### config.mk
export PLATFORM = asap7
export DESIGN_NAME = grid_scheduler
export DESIGN_NICKNAME = d
export VERILOG_FILES = /design/src/rtl/grid_scheduler.sv
export SDC_FILE = /design/constraint.sdc
export NUM_CORES = 1
export LEC_CHECK = 0
export BUFFER_PORTS_ARGS = -buffer_cell BUFx4_ASAP7_75t_R
export CELL_PAD_IN_SITES_DETAIL_PLACEMENT = 1
export CELL_PAD_IN_SITES_GLOBAL_PLACEMENT = 2
export CORE_MARGIN = 1.5
export CORE_UTILIZATION = 23
export CORNER = TC
export CTS_BUF_LIST = BUFx16f_ASAP7_75t_R
export CTS_CLUSTER_DIAMETER = 8
export DETAILED_ROUTE_END_ITERATION = 10
export PLACE_DENSITY = 0.95
export SETUP_SLACK_MARGIN = 5.0
export SYNTH_ARGS = -nofsm -noshare
export SYNTH_HDL_FRONTEND = slang
export SYNTH_SLANG_ARGS = --single-unit
### constraint.sdc
# times in ps, capacitances in fF
create_clock -name clock -period 440 [get_ports clock]
set_clock_uncertainty 5 [all_clocks]
set_input_delay 88 -clock clock [delete_from_list [all_inputs] [get_ports clock]]
set_output_delay 88 -clock clock [all_outputs]
set_load 3 [all_outputs]
### src/rtl/grid_scheduler.sv
// grid_scheduler: per-frame sequencer and grid RAM owner mux for player, enemy and renderer clients.
// Optional hung-client abort enabled by defining GRID_SCHED_TIMEOUT_EN.
module grid_scheduler #(
  parameter logic [23:0] TIMEOUT_CYCLES = 24'd2000000
) (
  input  logic       clock,
  input  logic       reset,
  input  logic       frame_tick,
  input  logic [2:0] client_en,
  output logic       frame_done,
  output logic       overrun,
  output logic [2:0] timeout_flags,
  output logic       c0_start,
  input  logic       c0_done,
  input  logic [5:0] c0_grid_x,
  input  logic [4:0] c0_grid_y,
  input  logic       c0_grid_write,
  input  logic [2:0] c0_grid_in,
  output logic       c1_start,
  input  logic       c1_done,
  input  logic [5:0] c1_grid_x,
  input  logic [4:0] c1_grid_y,
  input  logic       c1_grid_write,
  input  logic [2:0] c1_grid_in,
  output logic       c2_start,
  input  logic       c2_done,
  input  logic [5:0] c2_grid_x,
  input  logic [4:0] c2_grid_y,
  input  logic       c2_grid_write,
  input  logic [2:0] c2_grid_in,
  output logic [5:0] grid_x,
  output logic [4:0] grid_y,
  output logic       grid_write,
  output logic [2:0] grid_in,
  input  logic [2:0] grid_out
);
  typedef enum logic [2:0] {IDLE, START, RUN, NEXT, FINISH} state_t;
  state_t     r_state, w_state_nxt;
  logic [1:0] r_owner, w_owner_nxt, w_first, w_higher;
  logic [2:0] r_en_q, w_done_v;
  logic       r_overrun, w_owner_done, w_has_higher, w_expire, w_busy;
  assign w_done_v     = {c2_done, c1_done, c0_done};
  assign w_owner_done = w_done_v[r_owner];
  assign w_first      = client_en[0] ? 2'd0 : client_en[1] ? 2'd1 : 2'd2;
  assign w_has_higher = (r_owner == 2'd0 && |r_en_q[2:1]) || (r_owner == 2'd1 && r_en_q[2]);
  assign w_higher     = (r_owner == 2'd0 && r_en_q[1]) ? 2'd1 : 2'd2;
  assign w_busy       = r_state == START || r_state == RUN || r_state == NEXT;
  assign overrun      = r_overrun;
`ifdef GRID_SCHED_TIMEOUT_EN
  logic [23:0] r_cnt;
  logic [2:0]  r_to;
  logic        w_unused;
  assign w_unused      = ^grid_out;
  assign w_expire      = r_cnt == TIMEOUT_CYCLES - 24'd1;
  assign timeout_flags = r_to;
  always_ff @(posedge clock) begin
    if (reset) begin
      r_cnt <= '0;
      r_to  <= '0;
    end else begin
      r_cnt <= r_state == START ? 24'd0 : r_state == RUN ? r_cnt + 24'd1 : r_cnt;
      if (r_state == RUN && !w_owner_done && w_expire) r_to <= r_to | (3'b001 << r_owner);
    end
  end
`else
  logic w_unused;
  assign w_unused      = ^{grid_out, TIMEOUT_CYCLES};
  assign w_expire      = 1'b0;
  assign timeout_flags = 3'b000;
`endif
  always_ff @(posedge clock) begin
    if (reset) begin
      r_state   <= IDLE;
      r_owner   <= 2'd0;
      r_en_q    <= 3'b000;
      r_overrun <= 1'b0;
    end else begin
      r_state <= w_state_nxt;
      r_owner <= w_owner_nxt;
      if (r_state == IDLE && frame_tick) r_en_q <= client_en;
      if (r_state != IDLE && frame_tick) r_overrun <= 1'b1;
    end
  end
  always_comb begin
    w_state_nxt = r_state;
    w_owner_nxt = r_owner;
    case (r_state)
      IDLE: if (frame_tick) begin
        w_state_nxt = |client_en ? START : FINISH;
        w_owner_nxt = |client_en ? w_first : r_owner;
      end
      START:  w_state_nxt = RUN;
      RUN:    w_state_nxt = (w_owner_done || w_expire) ? NEXT : RUN;
      NEXT: begin
        w_state_nxt = w_has_higher ? START : FINISH;
        w_owner_nxt = w_has_higher ? w_higher : r_owner;
      end
      FINISH: w_state_nxt = IDLE;
      default: w_state_nxt = IDLE;
    endcase
  end
  // Mux is purely combinational so a client sees the same address-to-grid_out path as a direct wire.
  always_comb begin
    c0_start   = r_state == START && r_owner == 2'd0;
    c1_start   = r_state == START && r_owner == 2'd1;
    c2_start   = r_state == START && r_owner == 2'd2;
    frame_done = r_state == FINISH;
    grid_x     = !w_busy ? 6'd0 : r_owner == 2'd0 ? c0_grid_x : r_owner == 2'd1 ? c1_grid_x : c2_grid_x;
    grid_y     = !w_busy ? 5'd0 : r_owner == 2'd0 ? c0_grid_y : r_owner == 2'd1 ? c1_grid_y : c2_grid_y;
    grid_write = !w_busy ? 1'b0 : r_owner == 2'd0 ? c0_grid_write : r_owner == 2'd1 ? c1_grid_write : c2_grid_write;
    grid_in    = !w_busy ? 3'd0 : r_owner == 2'd0 ? c0_grid_in : r_owner == 2'd1 ? c1_grid_in : c2_grid_in;
  end
endmodule
# After elaboration in Yosys (flattened, before gate mapping)
# Cells that the tools add are included.
# Widths: inputs -> output; s select.
totals:
  regBits: 9
  latch_bits: 0
  ramBits: 0
  mem_bits_ro: 0
  in_bits: 57
  out_inout_bits: 23
  word_cells: 58
  memories: 0
classes:
  add_sub_neg: 0
  mul: 0
  div_mod_pow: 0
  magnitude_cmp: 1
  n_eq_ne: 9
  shifts: 0
  mux: 26
  bitwise: 0
  reduce_logical: 18
op_table:
  columns: ["op", "n"]
  rows:
  - ["$mux 3", 6]
  - ["$mux 6", 3]
  - ["$mux 5", 3]
  - ["$mux 2", 6]
  - ["$pmux 3 s4", 1]
  - ["$logic_and 1x1->1", 8]
  - ["$eq 3x2->1 const B", 2]
  - ["$mux 1", 5]
  - ["$ne 2x2->1 const B", 2]
  - ["$pmux 2 s2", 1]
  - ["$reduce_and 4->1", 1]
  - ["$eq 3x1->1 const B", 1]
  - ["$eq 3x3->1 const B", 1]
  - ["$logic_not 3->1", 1]
  - ["$logic_or 1x1->1", 3]
  - ["$lt 2x3->1 const B", 1]
  - ["$reduce_bool 3->1", 1]
  - ["$reduce_or 3->1", 1]
  - ["$bmux 1 s2", 1]
  - ["$eq 2x1->1 const B", 1]
  - ["$eq 2x2->1 const B", 1]
  - ["$logic_not 2->1", 1]
  - ["$ne 2x1->1 const B", 1]
  - ["$reduce_bool 2->1", 1]
  - ["$reduce_or 2->1", 1]

# Depth between registers and ports, before layout
# Gate-level depths: netlist of the first run.
depth:
  depth_word: 5
  ltp_mapped: 5
  depth_no_buf: 5

# Least setup slack after synthesis of the first run
# Ideal clock, no wire load.
synth_path:
  kind: "register to output"
  startpoint: "register r_state[1]"
  endpoint: "output grid_in[0]"
  arrival_time_ps: 186.0
  required_time_ps: 347.0
  slack_ps: 161.0
  stages_incl_launch_ff: 5
  path_buffers: 1
  cell_sequence: "DFFHQNx1 INVx1 OA21x2 BUFx2 OA211x2"
synth_between:
  elab_chain_cells: 4
  word_cells_on_any_way: 6
  classes_between: "eq/ne: 3; mux: 1; reduce/logical: 2"
synth_rtl:
  columns: ["item", "line_no", "source"]
  rows:
  - ["from (decl)", "38", "state_t r_state, w_state_nxt;"]
  - ["from (signal assigned)", "78", "r_state <= w_state_nxt;"]
  - ["$eq 3x1->1 / $eq 3x2->1 (equally long branches)", "47", "assign w_busy = r_state == START || r_state == RUN || r_state == NEXT;"]
  - ["$logic_or 1x1->1", "47", null]
  - ["$logic_or 1x1->1 (*)", "47", null]
  - ["$mux 3 (*)", "111", "grid_in = !w_busy ? 3'd0 : r_owner == 2'd0 ? c0_grid_in : r_owner == 2'd1 ? c1_grid_in : c2_grid_in;"]
  - ["to (decl)", "34", "output logic [2:0] grid_in,"]
# Every way passes the cells marked *; elsewhere a longest branch is shown, timed or not.

# Worst setup path in the final report of the first run
layout_path:
  startpoint: "register r_state[1]"
  endpoint: "output grid_x[1]"
layout_between:
  elab_chain_cells: 4
  word_cells_on_any_way: 6
  classes_between: "eq/ne: 3; mux: 1; reduce/logical: 2"
layout_rtl:
  columns: ["item", "line_no", "source"]
  rows:
  - ["$eq 3x1->1 / $eq 3x2->1 (equally long branches)", "47", null]
  - ["$logic_or 1x1->1", "47", null]
  - ["$logic_or 1x1->1 (*)", "47", null]
  - ["$mux 6 (*)", "108", "grid_x = !w_busy ? 6'd0 : r_owner == 2'd0 ? c0_grid_x : r_owner == 2'd1 ? c1_grid_x : c2_grid_x;"]
  - ["to (decl)", "31", "output logic [5:0] grid_x,"]
# Marks and branches as above.

==> results of run 1 <==
## where the power goes
| group | switching, W | internal [W] | leakage (nW) | total (W) |
|---|---|---|---|---|
| Combinational | 0.0000313 | 0.0000463 | 20.7 | 0.0000777 |
| Clock | 0.0000118 | 0.0000469 | 1.53 | 0.0000587 |
| Sequential | 0.00000218 | 0.0000256 | 1.79 | 0.0000278 |
| Total | 0.0000453 | 0.000119 | 24.0 | 0.000164 |
## logic make-up after synthesis
logic type | after synthesis | synth area share, %
buffers and inverters | 19 | 8.405
flip-flops | 8 | 17.24
AO/OA/AOI/OAI | 46 | 35.67
AND/OR/NAND/NOR | 57 | 38.36
other | 1 | 0.3233
## placed cells by master, fill, tap and decap left out, drive strengths merged
cell | netlist | final
BUF | 10 | 78
OAI22 | 1 | 1
INV | 9 | 9
NOR2 | 1 | 1
NAND2 | 3 | 3
OR3 | 4 | 4
OAI21 | 1 | 1
TIELO | 1 | 3
AO222 | 1 | 1
OR2 | 16 | 16
AND2 | 21 | 21
AND4 | 1 | 1
DFFHQN | 8 | 8
AO32 | 1 | 1
AO21 | 19 | 19
AND3 | 11 | 11
OA211 | 17 | 17
OA21 | 6 | 6
## sequential cells by signal, indices dropped and copies added (netlist names)
signal	cells
overrun	1
r_en_q	2
r_owner	2
r_state	3
## stage by stage
| step | total power (W) | hold WS, ps | instances | area [µm²] |
|---|---|---|---|---|
| 4_1_cts | 0.0001657 | 75.84 | 255 | 23.05 |
| 3_5_place_dp | 0.0001067 | 75.00 | 252 | 22.09 |
| 3_3_place_gp | 0.0001061 | 74.92 | 252 | 22.09 |
| 6_report | 0.0001642 | 75.83 | 255 | 23.05 |
| 5_1_grt | 0.0001697 | 81.44 | 255 | 23.05 |
| 2_1_floorplan | 0.00007779 | 78.62 | 133 | 13.62 |
## final cells by class
class / count / share of cell area [%]
Multi-Input combinational cell: 103 / 43.45
Clock buffer: 3 / 4.175
Tap cell: 54 / 6.831
Timing Repair Buffer: 75 / 33.08
Inverter: 9 / 1.771
Tie cell: 3 / 0.5693
Sequential cell: 8 / 10.12
## worst max-delay path by stage
| stage | slack (ps) | cells after the start | start | to |
|---|---|---|---|---|
| final | 96 | 4 | r_state[1]$_SDFFE_PP0P_ | grid_x[1] |
| after global routing | 88 | 4 | r_state[1]$_SDFFE_PP0P_ | grid_x[1] |
| after CTS | 97 | 4 | r_state[1]$_SDFFE_PP0P_ | grid_x[1] |
| after detailed placement | 134 | 4 | r_state[1]$_SDFFE_PP0P_ | grid_x[1] |
| after global placement | 136 | 5 | c0_grid_y[0] | grid_y[0] |
| after floorplan | 161 | 4 | r_state[1]$_SDFFE_PP0P_ | grid_in[0] |
## metal layers
metal / routed length (µm) / vias to the layer above / part of all wire, % / GRT usage (%)
M4: 45 / 35 / 9.1 / 1.864
M3: 196 / 86 / 39 / 8.751
M7: 0 / - / 0 / 0
M2: 223 / 742 / 45 / 12.90
M5: 31 / 0 / 6.2 / 2.371
M1: - / 596 / - / -
M6: 0 / 0 / 0 / 0
## worst max-delay path, cell delays in order (launching register included)
cell and delay [ps]:
DFFHQNx1_ASAP7_75t_R 65, INVx1_ASAP7_75t_R 25, OA21x2_ASAP7_75t_R 45, OA211x2_ASAP7_75t_R 49
BUFx4_ASAP7_75t_R 29
==> impl_metrics.xml, run 1 <==
<?xml version="1.0" encoding="UTF-8"?>
<metrics>
  <group name="routing">
    <metric name="drt_wl_total" unit="µm">497</metric>
    <metric name="via_count" unit="">1459</metric>
    <metric name="dr.pass1.iters" unit="">2</metric>
    <metric name="drtIter0Drc" unit="">29</metric>
    <metric name="route.detailed.vias_per_inst" unit="">5.722</metric>
    <metric name="antenna_left" unit="">0</metric>
    <metric name="detail_route.wl_per_cell" unit="µm">1.949</metric>
    <metric name="drc" unit="">0</metric>
  </group>
  <group name="critical_path">
    <metric name="setup.worst_path.end_class" unit="">output port</metric>
    <metric name="worst_r2r_endpoint" unit="">r_owner[1]$_SDFFE_PP0P_</metric>
    <metric name="crit_arrival" unit="ps">251</metric>
    <metric name="critical_path_class" unit="">reg2out</metric>
    <metric name="timing.critical_path.required" unit="ps">347</metric>
    <metric name="rr_worst_depth" unit="">5</metric>
    <metric name="crit-reg2reg-launch" unit="">r_state[1]$_SDFFE_PP0P_</metric>
    <metric name="worst_reg2reg_setup_slack" unit="ps">206</metric>
    <metric name="start_kind" unit="">register</metric>
    <metric name="critPathMaxFanout" unit="">15</metric>
  </group>
  <group name="flow_run">
    <metric name="cap_violations" unit="">0</metric>
  </group>
  <group name="hold_path">
    <metric name="hold_path_class" unit="">reg2reg</metric>
    <metric name="holdPathStages" unit="">3</metric>
    <metric name="worst_hold_path.endpoint" unit="">overrun$_SDFFE_PP0P_</metric>
    <metric name="holdCritStartpoint" unit="">overrun$_SDFFE_PP0P_</metric>
  </group>
  <group name="sta">
    <metric name="rsz0062_at_grt" unit="">no</metric>
    <metric name="final-setup-viol-count" unit="">0</metric>
    <metric name="final_max_slew_viol_count" unit="">0</metric>
    <metric name="slew_headroom" unit="%">63.73</metric>
    <metric name="timing.final.crit_period" unit="ps">344.4</metric>
    <metric name="worst_slew_pin_slew" unit="ps">116.1</metric>
    <metric name="max_clock_freq" unit="MHz">2903</metric>
    <metric name="timing.setup.tns" unit="ps">0</metric>
    <metric name="fin_ws" unit="ps">95.55</metric>
    <metric name="timing.final.crit_share" unit="%">78.28</metric>
    <metric name="hold_viol_final" unit="">0</metric>
  </group>
  <group name="logic_synthesis">
    <metric name="synth_area_leaders" unit="">DFFHQNx1_ASAP7_75t_R (17%), OA211x2_ASAP7_75t_R (15%), AND2x2_ASAP7_75t_R (13%)</metric>
    <metric name="synth_common_cells" unit="">AND2x2_ASAP7_75t_R (20), AO21x1_ASAP7_75t_R (19), OA211x2_ASAP7_75t_R (17), OR2x2_ASAP7_75t_R (16), BUFx2_ASAP7_75t_R (10)</metric>
    <metric name="netlist-cell-type-count" unit="">22</metric>
    <metric name="synthMostInstantiatedCell" unit="">AND2x2_ASAP7_75t_R</metric>
    <metric name="synthesis.yosys.warnings" unit="">1</metric>
    <metric name="netlist_area" unit="µm²">13.53</metric>
    <metric name="yosysTopAreaCell" unit="">DFFHQNx1_ASAP7_75t_R</metric>
    <metric name="synth.top_cell.area_share" unit="%">17.24</metric>
    <metric name="syn-mean-instance-area" unit="µm²">0.1033</metric>
    <metric name="asyncSetResetFlopFracSynth" unit="%">0</metric>
    <metric name="synth_flop_cell" unit="">DFFHQNx1_ASAP7_75t_R</metric>
    <metric name="synth-seq-cells" unit="">8</metric>
    <metric name="postSynthCellCount" unit="">131</metric>
    <metric name="synth_seq_area_share" unit="%">17.24</metric>
  </group>
  <group name="placement">
    <metric name="hpwl" unit="µm">397.9</metric>
    <metric name="dp_slack" unit="ps">134.0</metric>
    <metric name="buffer_ports.inserted" unit="">73</metric>
    <metric name="last_weighted_congestion_value_of_the_routability_driven_placer" unit="">0.4877</metric>
  </group>
  <group name="floorplan">
    <metric name="placeableCoreArea" unit="µm²">55.51</metric>
    <metric name="initial_utilization" unit="%">24.38</metric>
    <metric name="design.portCount" unit="">80</metric>
    <metric name="fp-row-count" unit="">27</metric>
    <metric name="die_w" unit="µm">10.67</metric>
    <metric name="design.die.area" unit="µm²">113.8</metric>
    <metric name="fp.dieH" unit="µm">10.67</metric>
  </group>
  <group name="layout">
    <metric name="regArea" unit="µm²">2.333</metric>
    <metric name="area_growth_from_synthesis_to_final_layout" unit="%">70.37</metric>
    <metric name="fin_util" unit="%">41.53</metric>
    <metric name="antenna-diode-count" unit="">0</metric>
    <metric name="num-fill-cells" unit="">399</metric>
    <metric name="area_of_combinational_cells_with_multiple_inputs" unit="µm²">10.02</metric>
    <metric name="fraction_of_layout_instances_using_a_drive_strength_above_1" unit="%">71.14</metric>
    <metric name="final_net_count" unit="">260</metric>
  </group>
  <group name="power_and_ir_drop">
    <metric name="max-vdd-ir-drop" unit="mV">1.699</metric>
    <metric name="leakage" unit="nW">24.01</metric>
    <metric name="power_density" unit="mW/mm²">7123</metric>
  </group>
  <group name="clocking">
    <metric name="max-clock-path-buffers" unit="">2</metric>
    <metric name="clock_sinks" unit="">8</metric>
    <metric name="clk_pin_slew_worst_setup_hold_paths" unit="ps">7</metric>
    <metric name="tritoncts.num_buffers" unit="">3</metric>
    <metric name="htreeDepth" unit="">1</metric>
    <metric name="cts_hold_repair.buffers" unit="">0</metric>
    <metric name="post_cts_resize_count" unit="">0</metric>
    <metric name="clock_latency_on_the_worst_skew_pair" unit="ps">35</metric>
    <metric name="tritoncts" unit="">done</metric>
    <metric name="cts_root_buf" unit="">BUFx16f_ASAP7_75t_R</metric>
    <metric name="post-cts-setup-buffers" unit="">0</metric>
  </group>
  <group name="global_routing">
    <metric name="globalRoute.totalOverflow" unit="">0</metric>
    <metric name="vias_in_the_first_global_route" unit="">1448</metric>
    <metric name="grt_first_pass_wirelength" unit="µm">759</metric>
    <metric name="maximum_number_of_pins_on_one_net_before_global_route_repair" unit="">23</metric>
    <metric name="grt_resource_usage_total" unit="%">5.268</metric>
  </group>
  <group name="status">
    <metric name="result_of_the_run" unit="">finished clean</metric>
  </group>
</metrics>
Note: power is estimated with default switching activity, not from simulation.
==> inputs of run 2 (changes only) <==
--- a/config.mk
+++ b/config.mk
@@ -9,12 +9,12 @@
 export CELL_PAD_IN_SITES_DETAIL_PLACEMENT = 1
 export CELL_PAD_IN_SITES_GLOBAL_PLACEMENT = 2
 export CORE_MARGIN = 1.5
-export CORE_UTILIZATION = 23
+export CORE_UTILIZATION = 21
 export CORNER = TC
 export CTS_BUF_LIST = BUFx16f_ASAP7_75t_R
 export CTS_CLUSTER_DIAMETER = 8
 export DETAILED_ROUTE_END_ITERATION = 10
-export PLACE_DENSITY = 0.95
+export PLACE_DENSITY = 0.9
 export SETUP_SLACK_MARGIN = 5.0
 export SYNTH_ARGS = -nofsm -noshare
 export SYNTH_HDL_FRONTEND = slang
==> constraint.sdc (replaced) <==
# times in ps, capacitances in fF
create_clock -name clock -period 320 [get_ports clock]
set_clock_uncertainty 5 [all_clocks]
set_input_delay 64 -clock clock [delete_from_list [all_inputs] [get_ports clock]]
set_output_delay 64 -clock clock [all_outputs]
set_load 3 [all_outputs]
==> impl_metrics.xml, run 2 (synthesis results as in run 1) <==
<?xml version="1.0" encoding="UTF-8"?>
<metrics>
  <group name="status">
    <metric name="result_of_the_run" unit="">finished clean</metric>
  </group>
  <group name="routing">
    <metric name="antenna_left" unit="">0</metric>
    <metric name="drtIter0Drc" unit="">6</metric>
    <metric name="dr.pass1.iters" unit="">2</metric>
    <metric name="via_count" unit="">1480</metric>
    <metric name="drc" unit="">0</metric>
    <metric name="detail_route.wl_per_cell" unit="µm">1.958</metric>
    <metric name="route.detailed.vias_per_inst" unit="">5.649</metric>
    <metric name="drt_wl_total" unit="µm">513</metric>
  </group>
  <group name="power_and_ir_drop">
    <metric name="p_comb_share" unit="%">47.8</metric>
    <metric name="power" unit="W">0.0002282</metric>
    <metric name="pwr-share-seq" unit="%">17.0</metric>
    <metric name="power_density" unit="mW/mm²">9720</metric>
    <metric name="max-vdd-ir-drop" unit="mV">2.533</metric>
    <metric name="leakage" unit="nW">24.55</metric>
    <metric name="power.internal" unit="W">0.0001651</metric>
    <metric name="share_of_power_burned_in_the_clock_network" unit="%">35.2</metric>
    <metric name="power.share.switching" unit="%">27.63</metric>
    <metric name="total_switching_power" unit="W">0.00006304</metric>
  </group>
  <group name="critical_path">
    <metric name="timing.critical_path.required" unit="ps">251</metric>
    <metric name="launch_point_of_the_critical_path" unit="">r_owner[0]$_SDFFE_PP0P_</metric>
    <metric name="critPathMaxFanout" unit="">13</metric>
    <metric name="start_kind" unit="">register</metric>
    <metric name="crit-reg2reg-launch" unit="">r_owner[1]$_SDFFE_PP0P_</metric>
    <metric name="crit_arrival" unit="ps">237</metric>
    <metric name="rr_worst_depth" unit="">5</metric>
    <metric name="critical_path_class" unit="">reg2out</metric>
    <metric name="setup.worst_path.end_class" unit="">output port</metric>
    <metric name="endpoint" unit="">grid_x[4]</metric>
    <metric name="worst_reg2reg_setup_slack" unit="ps">81</metric>
    <metric name="worst_r2r_endpoint" unit="">r_state[0]$_SDFFE_PP0P_</metric>
  </group>
  <group name="sta">
    <metric name="timing.final.crit_share" unit="%">95.68</metric>
    <metric name="slew_headroom" unit="%">63.42</metric>
    <metric name="max_clock_freq" unit="MHz">3266</metric>
    <metric name="worst_slew_pin_slew" unit="ps">117.1</metric>
    <metric name="rsz0062_at_grt" unit="">no</metric>
    <metric name="hold_viol_final" unit="">0</metric>
    <metric name="final_max_slew_viol_count" unit="">0</metric>
    <metric name="timing.final.crit_period" unit="ps">306.2</metric>
    <metric name="final-setup-viol-count" unit="">0</metric>
    <metric name="timing.setup.tns" unit="ps">0</metric>
  </group>
  <group name="layout">
    <metric name="area_growth_from_synthesis_to_final_layout" unit="%">73.49</metric>
    <metric name="top_library_cells_by_usage_in_the_layout_fill_and_taps_aside" unit="">BUFx4_ASAP7_75t_R (73), AND2x2_ASAP7_75t_R (20), AO21x1_ASAP7_75t_R (19)</metric>
    <metric name="fraction_of_layout_instances_using_a_drive_strength_above_1" unit="%">72.55</metric>
    <metric name="largest_reg_flops" unit="">3</metric>
    <metric name="antenna-diode-count" unit="">0</metric>
    <metric name="final_net_count" unit="">263</metric>
    <metric name="reg.largest.list" unit="">r_state: 3 flops, r_en_q: 2 flops, r_owner: 2 flops</metric>
    <metric name="top_register" unit="">r_state</metric>
    <metric name="most_common_library_cell_in_the_layout_ignoring_fill_and_taps" unit="">BUFx4_ASAP7_75t_R</metric>
    <metric name="num-fill-cells" unit="">411</metric>
    <metric name="instances_no_fill" unit="">262</metric>
  </group>
  <group name="floorplan">
    <metric name="initial_utilization" unit="%">21.62</metric>
    <metric name="die_w" unit="µm">11.03</metric>
    <metric name="fp.dieH" unit="µm">11.03</metric>
    <metric name="design.die.area" unit="µm²">121.6</metric>
    <metric name="fp-row-count" unit="">29</metric>
    <metric name="design.portCount" unit="">80</metric>
    <metric name="placeableCoreArea" unit="µm²">62.58</metric>
  </group>
  <group name="clocking">
    <metric name="cts_hold_repair.buffers" unit="">0</metric>
    <metric name="post_cts_resize_count" unit="">0</metric>
    <metric name="tritoncts" unit="">done</metric>
    <metric name="tritoncts.num_buffers" unit="">3</metric>
    <metric name="clock_latency_on_the_worst_skew_pair" unit="ps">34</metric>
    <metric name="clock_sinks" unit="">8</metric>
    <metric name="clk_pin_slew_worst_setup_hold_paths" unit="ps">7</metric>
    <metric name="post-cts-setup-buffers" unit="">0</metric>
    <metric name="cts_root_buf" unit="">BUFx16f_ASAP7_75t_R</metric>
    <metric name="max-clock-path-buffers" unit="">2</metric>
    <metric name="htreeDepth" unit="">1</metric>
  </group>
  <group name="flow_run">
    <metric name="cap_violations" unit="">0</metric>
  </group>
  <group name="hold_path">
    <metric name="hold_path_class" unit="">in2reg</metric>
  </group>
  <group name="placement">
    <metric name="last_weighted_congestion_value_of_the_routability_driven_placer" unit="">0.5036</metric>
    <metric name="placed_cells_incl_taps" unit="">258</metric>
    <metric name="buffer_ports.inserted" unit="">73</metric>
    <metric name="hpwl" unit="µm">411.3</metric>
  </group>
  <group name="global_routing">
    <metric name="grt_first_pass_wirelength" unit="µm">749</metric>
    <metric name="globalRoute.totalOverflow" unit="">0</metric>
    <metric name="grt_resource_usage_total" unit="%">4.839</metric>
    <metric name="maximum_number_of_pins_on_one_net_before_global_route_repair" unit="">20</metric>
    <metric name="vias_in_the_first_global_route" unit="">1433</metric>
  </group>
</metrics>
-- run 2: cell count changes in the layout (fill, tap and decap cells not counted), sizes merged --
| cell | before | now |
|---|---|---|
| BUF | 78 | 80 |
| OA21 | 6 | 7 |
-- run 2: cell type report --
cell class / instances / area [µm²] / share of cell area, %
flip-flops and latches: 8 / 2.333 / 9.938
inverters: 9 / 0.4374 / 1.863
tie cells: 3 / 0.1312 / 0.5590
clock buffers: 3 / 0.9623 / 4.099
well taps: 58 / 1.691 / 7.205
repair buffers: 77 / 7.800 / 33.23
multi-input cells: 104 / 10.12 / 43.11
-- run 2: metrics by stage --
step | utilization [%] | area (µm²) | hold slack (ps) | worst slack [ps]
6_report | 37.51 | 23.47 | 66.61 | 13.83
3_3_place_gp | 35.76 | 22.38 | 75.22 | 43.01
3_5_place_dp | 35.76 | 22.38 | 74.78 | 42.34
4_1_cts | 37.30 | 23.34 | 66.59 | 5.639
5_1_grt | 37.51 | 23.47 | 66.12 | 6.742
2_1_floorplan | - | 13.62 | 77.31 | 65.05
-- run 2: power by group through the flow --
| stage | clock network (W) | registers [W] | logic [W] |
|---|---|---|---|
| finish | 0.0000804 | 0.0000387 | 0.000109 |
| global route | 0.0000829 | 0.0000390 | 0.000114 |
| CTS | 0.0000808 | 0.0000385 | 0.000109 |
| detailed placement | 0 | 0.0000390 | 0.000109 |
| global placement | 0 | 0.0000389 | 0.000108 |
| floorplan | 0 | 0.0000387 | 0.0000682 |
-- run 2: routing by layer --
layer	part of all wire, %	routed length (µm)	vias to the layer above	global-route usage [%]
M2	44	225	745	11.14
M1	-	-	604	-
M5	7.8	40	0	2.800
M6	0	0	0	0
M3	38	197	94	7.905
M7	0	0	-	0
M4	9.6	49	37	2.057
-- run 2: worst max-delay path, cell delays in order, from the launching register on --
cell and delay [ps]:
DFFHQNx1_ASAP7_75t_R 58, BUFx3_ASAP7_75t_R 35, AND2x2_ASAP7_75t_R 26, AO21x1_ASAP7_75t_R 21, OA211x2_ASAP7_75t_R 31, BUFx4_ASAP7_75t_R 29
-- run 2: worst min path at each step --
stage	start	to	slack, ps	cells after the start
after global routing	client_en[2]	r_en_q[2]$_SDFFE_PP0P_	66	2
final	client_en[2]	r_en_q[2]$_SDFFE_PP0P_	67	2
after floorplan	reset	r_owner[0]$_SDFFE_PP0P_	77	2
after CTS	client_en[2]	r_en_q[2]$_SDFFE_PP0P_	67	2
after detailed placement	overrun$_SDFFE_PP0P_	overrun$_SDFFE_PP0P_	75	3
after global placement	overrun$_SDFFE_PP0P_	overrun$_SDFFE_PP0P_	75	3
==> inputs of run 3 (changes only) <==
--- a/config.mk
+++ b/config.mk
@@ -5,16 +5,16 @@
 export SDC_FILE = /design/constraint.sdc
 export NUM_CORES = 1
 export LEC_CHECK = 0
-export BUFFER_PORTS_ARGS = -buffer_cell BUFx4_ASAP7_75t_R
 export CELL_PAD_IN_SITES_DETAIL_PLACEMENT = 1
 export CELL_PAD_IN_SITES_GLOBAL_PLACEMENT = 2
 export CORE_MARGIN = 1.5
-export CORE_UTILIZATION = 21
+export CORE_UTILIZATION = 29
 export CORNER = TC
 export CTS_BUF_LIST = BUFx16f_ASAP7_75t_R
 export CTS_CLUSTER_DIAMETER = 8
 export DETAILED_ROUTE_END_ITERATION = 10
-export PLACE_DENSITY = 0.9
+export DONT_BUFFER_PORTS = 1
+export PLACE_DENSITY = 0.88
 export SETUP_SLACK_MARGIN = 5.0
 export SYNTH_ARGS = -nofsm -noshare
 export SYNTH_HDL_FRONTEND = slang
==> constraint.sdc (replaced) <==
# times in ps, capacitances in fF
create_clock -name clock -period 280 [get_ports clock]
set_clock_uncertainty 5 [all_clocks]
set_input_delay 56 -clock clock [delete_from_list [all_inputs] [get_ports clock]]
set_output_delay 56 -clock clock [all_outputs]
set_load 3 [all_outputs]
==> impl_metrics.xml, run 3 (synthesis results as in run 1) <==
<?xml version="1.0" encoding="UTF-8"?>
<metrics>
  <group name="clocking">
    <metric name="tritoncts" unit="">done</metric>
    <metric name="clock_sinks" unit="">8</metric>
    <metric name="max-clock-path-buffers" unit="">2</metric>
    <metric name="htreeDepth" unit="">1</metric>
    <metric name="clock_latency_on_the_worst_skew_pair" unit="ps">34</metric>
    <metric name="clk_pin_slew_worst_setup_hold_paths" unit="ps">7</metric>
    <metric name="cts_root_buf" unit="">BUFx16f_ASAP7_75t_R</metric>
    <metric name="tritoncts.num_buffers" unit="">3</metric>
  </group>
  <group name="routing">
    <metric name="dr.pass1.iters" unit="">4</metric>
    <metric name="detail_route.wl_per_cell" unit="µm">2.397</metric>
    <metric name="drtIter0Drc" unit="">29</metric>
    <metric name="route.detailed.vias_per_inst" unit="">6.709</metric>
    <metric name="via_count" unit="">1201</metric>
    <metric name="antenna_left" unit="">0</metric>
    <metric name="drt_wl_total" unit="µm">429</metric>
    <metric name="drc" unit="">0</metric>
  </group>
  <group name="layout">
    <metric name="reg.largest.list" unit="">r_state: 3 flops, r_en_q: 2 flops, r_owner: 2 flops</metric>
    <metric name="final_net_count" unit="">190</metric>
    <metric name="top_library_cells_by_usage_in_the_layout_fill_and_taps_aside" unit="">AND2x2_ASAP7_75t_R (20), AO21x1_ASAP7_75t_R (19), OA211x2_ASAP7_75t_R (17)</metric>
    <metric name="fraction_of_layout_instances_using_a_drive_strength_above_1" unit="%">55.73</metric>
    <metric name="area_growth_from_synthesis_to_final_layout" unit="%">16.38</metric>
    <metric name="top_register" unit="">r_state</metric>
    <metric name="area_of_combinational_cells_with_multiple_inputs" unit="µm²">10.02</metric>
    <metric name="regArea" unit="µm²">2.333</metric>
    <metric name="largest_reg_flops" unit="">3</metric>
    <metric name="num-fill-cells" unit="">280</metric>
    <metric name="antenna-diode-count" unit="">0</metric>
    <metric name="most_common_library_cell_in_the_layout_ignoring_fill_and_taps" unit="">AND2x2_ASAP7_75t_R</metric>
  </group>
  <group name="power_and_ir_drop">
    <metric name="leakage" unit="nW">14.64</metric>
    <metric name="pwr-share-seq" unit="%">19.4</metric>
    <metric name="power.share.switching" unit="%">29.26</metric>
    <metric name="power.internal" unit="W">0.0001559</metric>
    <metric name="share_of_power_burned_in_the_clock_network" unit="%">41.6</metric>
    <metric name="p_comb_share" unit="%">39.0</metric>
    <metric name="power_density" unit="mW/mm²">14000</metric>
    <metric name="max-vdd-ir-drop" unit="mV">2.553</metric>
    <metric name="total_switching_power" unit="W">0.00006451</metric>
  </group>
  <group name="global_routing">
    <metric name="vias_in_the_first_global_route" unit="">1184</metric>
    <metric name="grt_first_pass_wirelength" unit="µm">623</metric>
    <metric name="globalRoute.totalOverflow" unit="">0</metric>
    <metric name="maximum_number_of_pins_on_one_net_before_global_route_repair" unit="">23</metric>
    <metric name="grt_resource_usage_total" unit="%">5.070</metric>
  </group>
  <group name="sta">
    <metric name="fin_ws" unit="ps">7.806</metric>
    <metric name="max_clock_freq" unit="MHz">3674</metric>
    <metric name="timing.final.crit_period" unit="ps">272.2</metric>
    <metric name="timing.final.crit_share" unit="%">97.21</metric>
    <metric name="rsz0062_at_grt" unit="">yes</metric>
    <metric name="timing.setup.tns" unit="ps">0</metric>
    <metric name="worst_slew_pin_slew" unit="ps">68.61</metric>
    <metric name="final-setup-viol-count" unit="">0</metric>
    <metric name="hold_viol_final" unit="">0</metric>
    <metric name="slew_headroom" unit="%">78.56</metric>
    <metric name="final_max_slew_viol_count" unit="">0</metric>
  </group>
  <group name="critical_path">
    <metric name="timing.critical_path.required" unit="ps">219</metric>
    <metric name="critPathMaxFanout" unit="">20</metric>
    <metric name="start_kind" unit="">register</metric>
    <metric name="setup.worst_path.end_class" unit="">output port</metric>
    <metric name="crit_arrival" unit="ps">211</metric>
    <metric name="critical_path_class" unit="">reg2out</metric>
  </group>
  <group name="placement">
    <metric name="last_weighted_congestion_value_of_the_routability_driven_placer" unit="">0.5013</metric>
    <metric name="dp_slack" unit="ps">31.90</metric>
    <metric name="buffer_ports.inserted" unit="">0</metric>
    <metric name="hpwl" unit="µm">355.8</metric>
  </group>
  <group name="floorplan">
    <metric name="initial_utilization" unit="%">30.69</metric>
    <metric name="die_w" unit="µm">9.830</metric>
    <metric name="fp.dieH" unit="µm">9.830</metric>
    <metric name="design.portCount" unit="">80</metric>
    <metric name="fp-row-count" unit="">24</metric>
    <metric name="design.die.area" unit="µm²">96.63</metric>
    <metric name="placeableCoreArea" unit="µm²">44.09</metric>
  </group>
  <group name="hold_path">
    <metric name="hold_path_class" unit="">in2reg</metric>
  </group>
  <group name="status">
    <metric name="result_of_the_run" unit="">finished clean</metric>
  </group>
  <group name="flow_run">
    <metric name="cap_violations" unit="">0</metric>
  </group>
</metrics>
[run 3: repair_timing]
action	4_1_cts	5_1_grt
setup buffers	2	0
resized for setup	3	0
pin swaps	1	0
setup endpoints to repair	15	3
hold buffers	0	0
[run 3: critical path: stages (launching register included)]
cell and delay (ps):
DFFHQNx1_ASAP7_75t_R 57, BUFx6f_ASAP7_75t_R 31, AND2x2_ASAP7_75t_R 25, AO21x1_ASAP7_75t_R 21, OA211x2_ASAP7_75t_R 38
[run 3: final timing paths]
| path | slack, ps | cells past startpoint | endpoint | from |
|---|---|---|---|---|
| setup / recovery | 8 | 4 | grid_y[4] | r_owner[0]$_SDFFE_PP0P_ |
| hold / removal | 34 | 1 | r_en_q[2]$_SDFFE_PP0P_ | client_en[2] |
| setup reg to reg | 47 | 6 | r_owner[1]$_SDFFE_PP0P_ | r_state[1]$_SDFFE_PP0P_ |
| hold reg to reg | 81 | 2 | r_en_q[2]$_SDFFE_PP0P_ | r_en_q[2]$_SDFFE_PP0P_ |
[run 3: power by group through the flow]
stage                     registers (W)  clock network (W)  logic [W]
after global routing          0.0000431          0.0000940  0.0000898
after CTS                     0.0000429          0.0000925  0.0000869
final                         0.0000429          0.0000917  0.0000859
after floorplan               0.0000443                  0  0.0000780
after detailed placement      0.0000444                  0  0.0000840
after global placement        0.0000442                  0  0.0000824
[run 3: stage by stage]
stage	hold WS (ps)	cells	total power, W	area (µm²)	utilization [%]
floorplan	69.31	133	0.0001222	13.62	-
global placement	70.68	174	0.0001266	14.55	33.00
detailed placement	70.73	174	0.0001284	14.55	33.00
CTS	34.19	179	0.0002222	15.75	35.71
global route	34.25	179	0.0002269	15.75	35.71
finish	34.42	179	0.0002205	15.75	35.71
[run 3: final cells by class]
type | count | share of cell area (%)
Clock buffer | 3 | 6.111
Inverter | 9 | 2.593
Multi-Input combinational cell | 103 | 63.61
Sequential cell | 8 | 14.81
Tap cell | 48 | 8.889
Tie cell | 3 | 0.8333
Timing Repair Buffer | 5 | 3.148
[run 3: per-layer routing]
layer | global-route usage (%) | wire (µm) | vias to the layer above
M5 | 3.894 | 50 | 0
M3 | 8.785 | 175 | 97
M4 | 2.523 | 45 | 41
M7 | 0 | 0 | -
M2 | 9.949 | 158 | 607
M6 | 0 | 0 | 0
M1 | - | - | 456
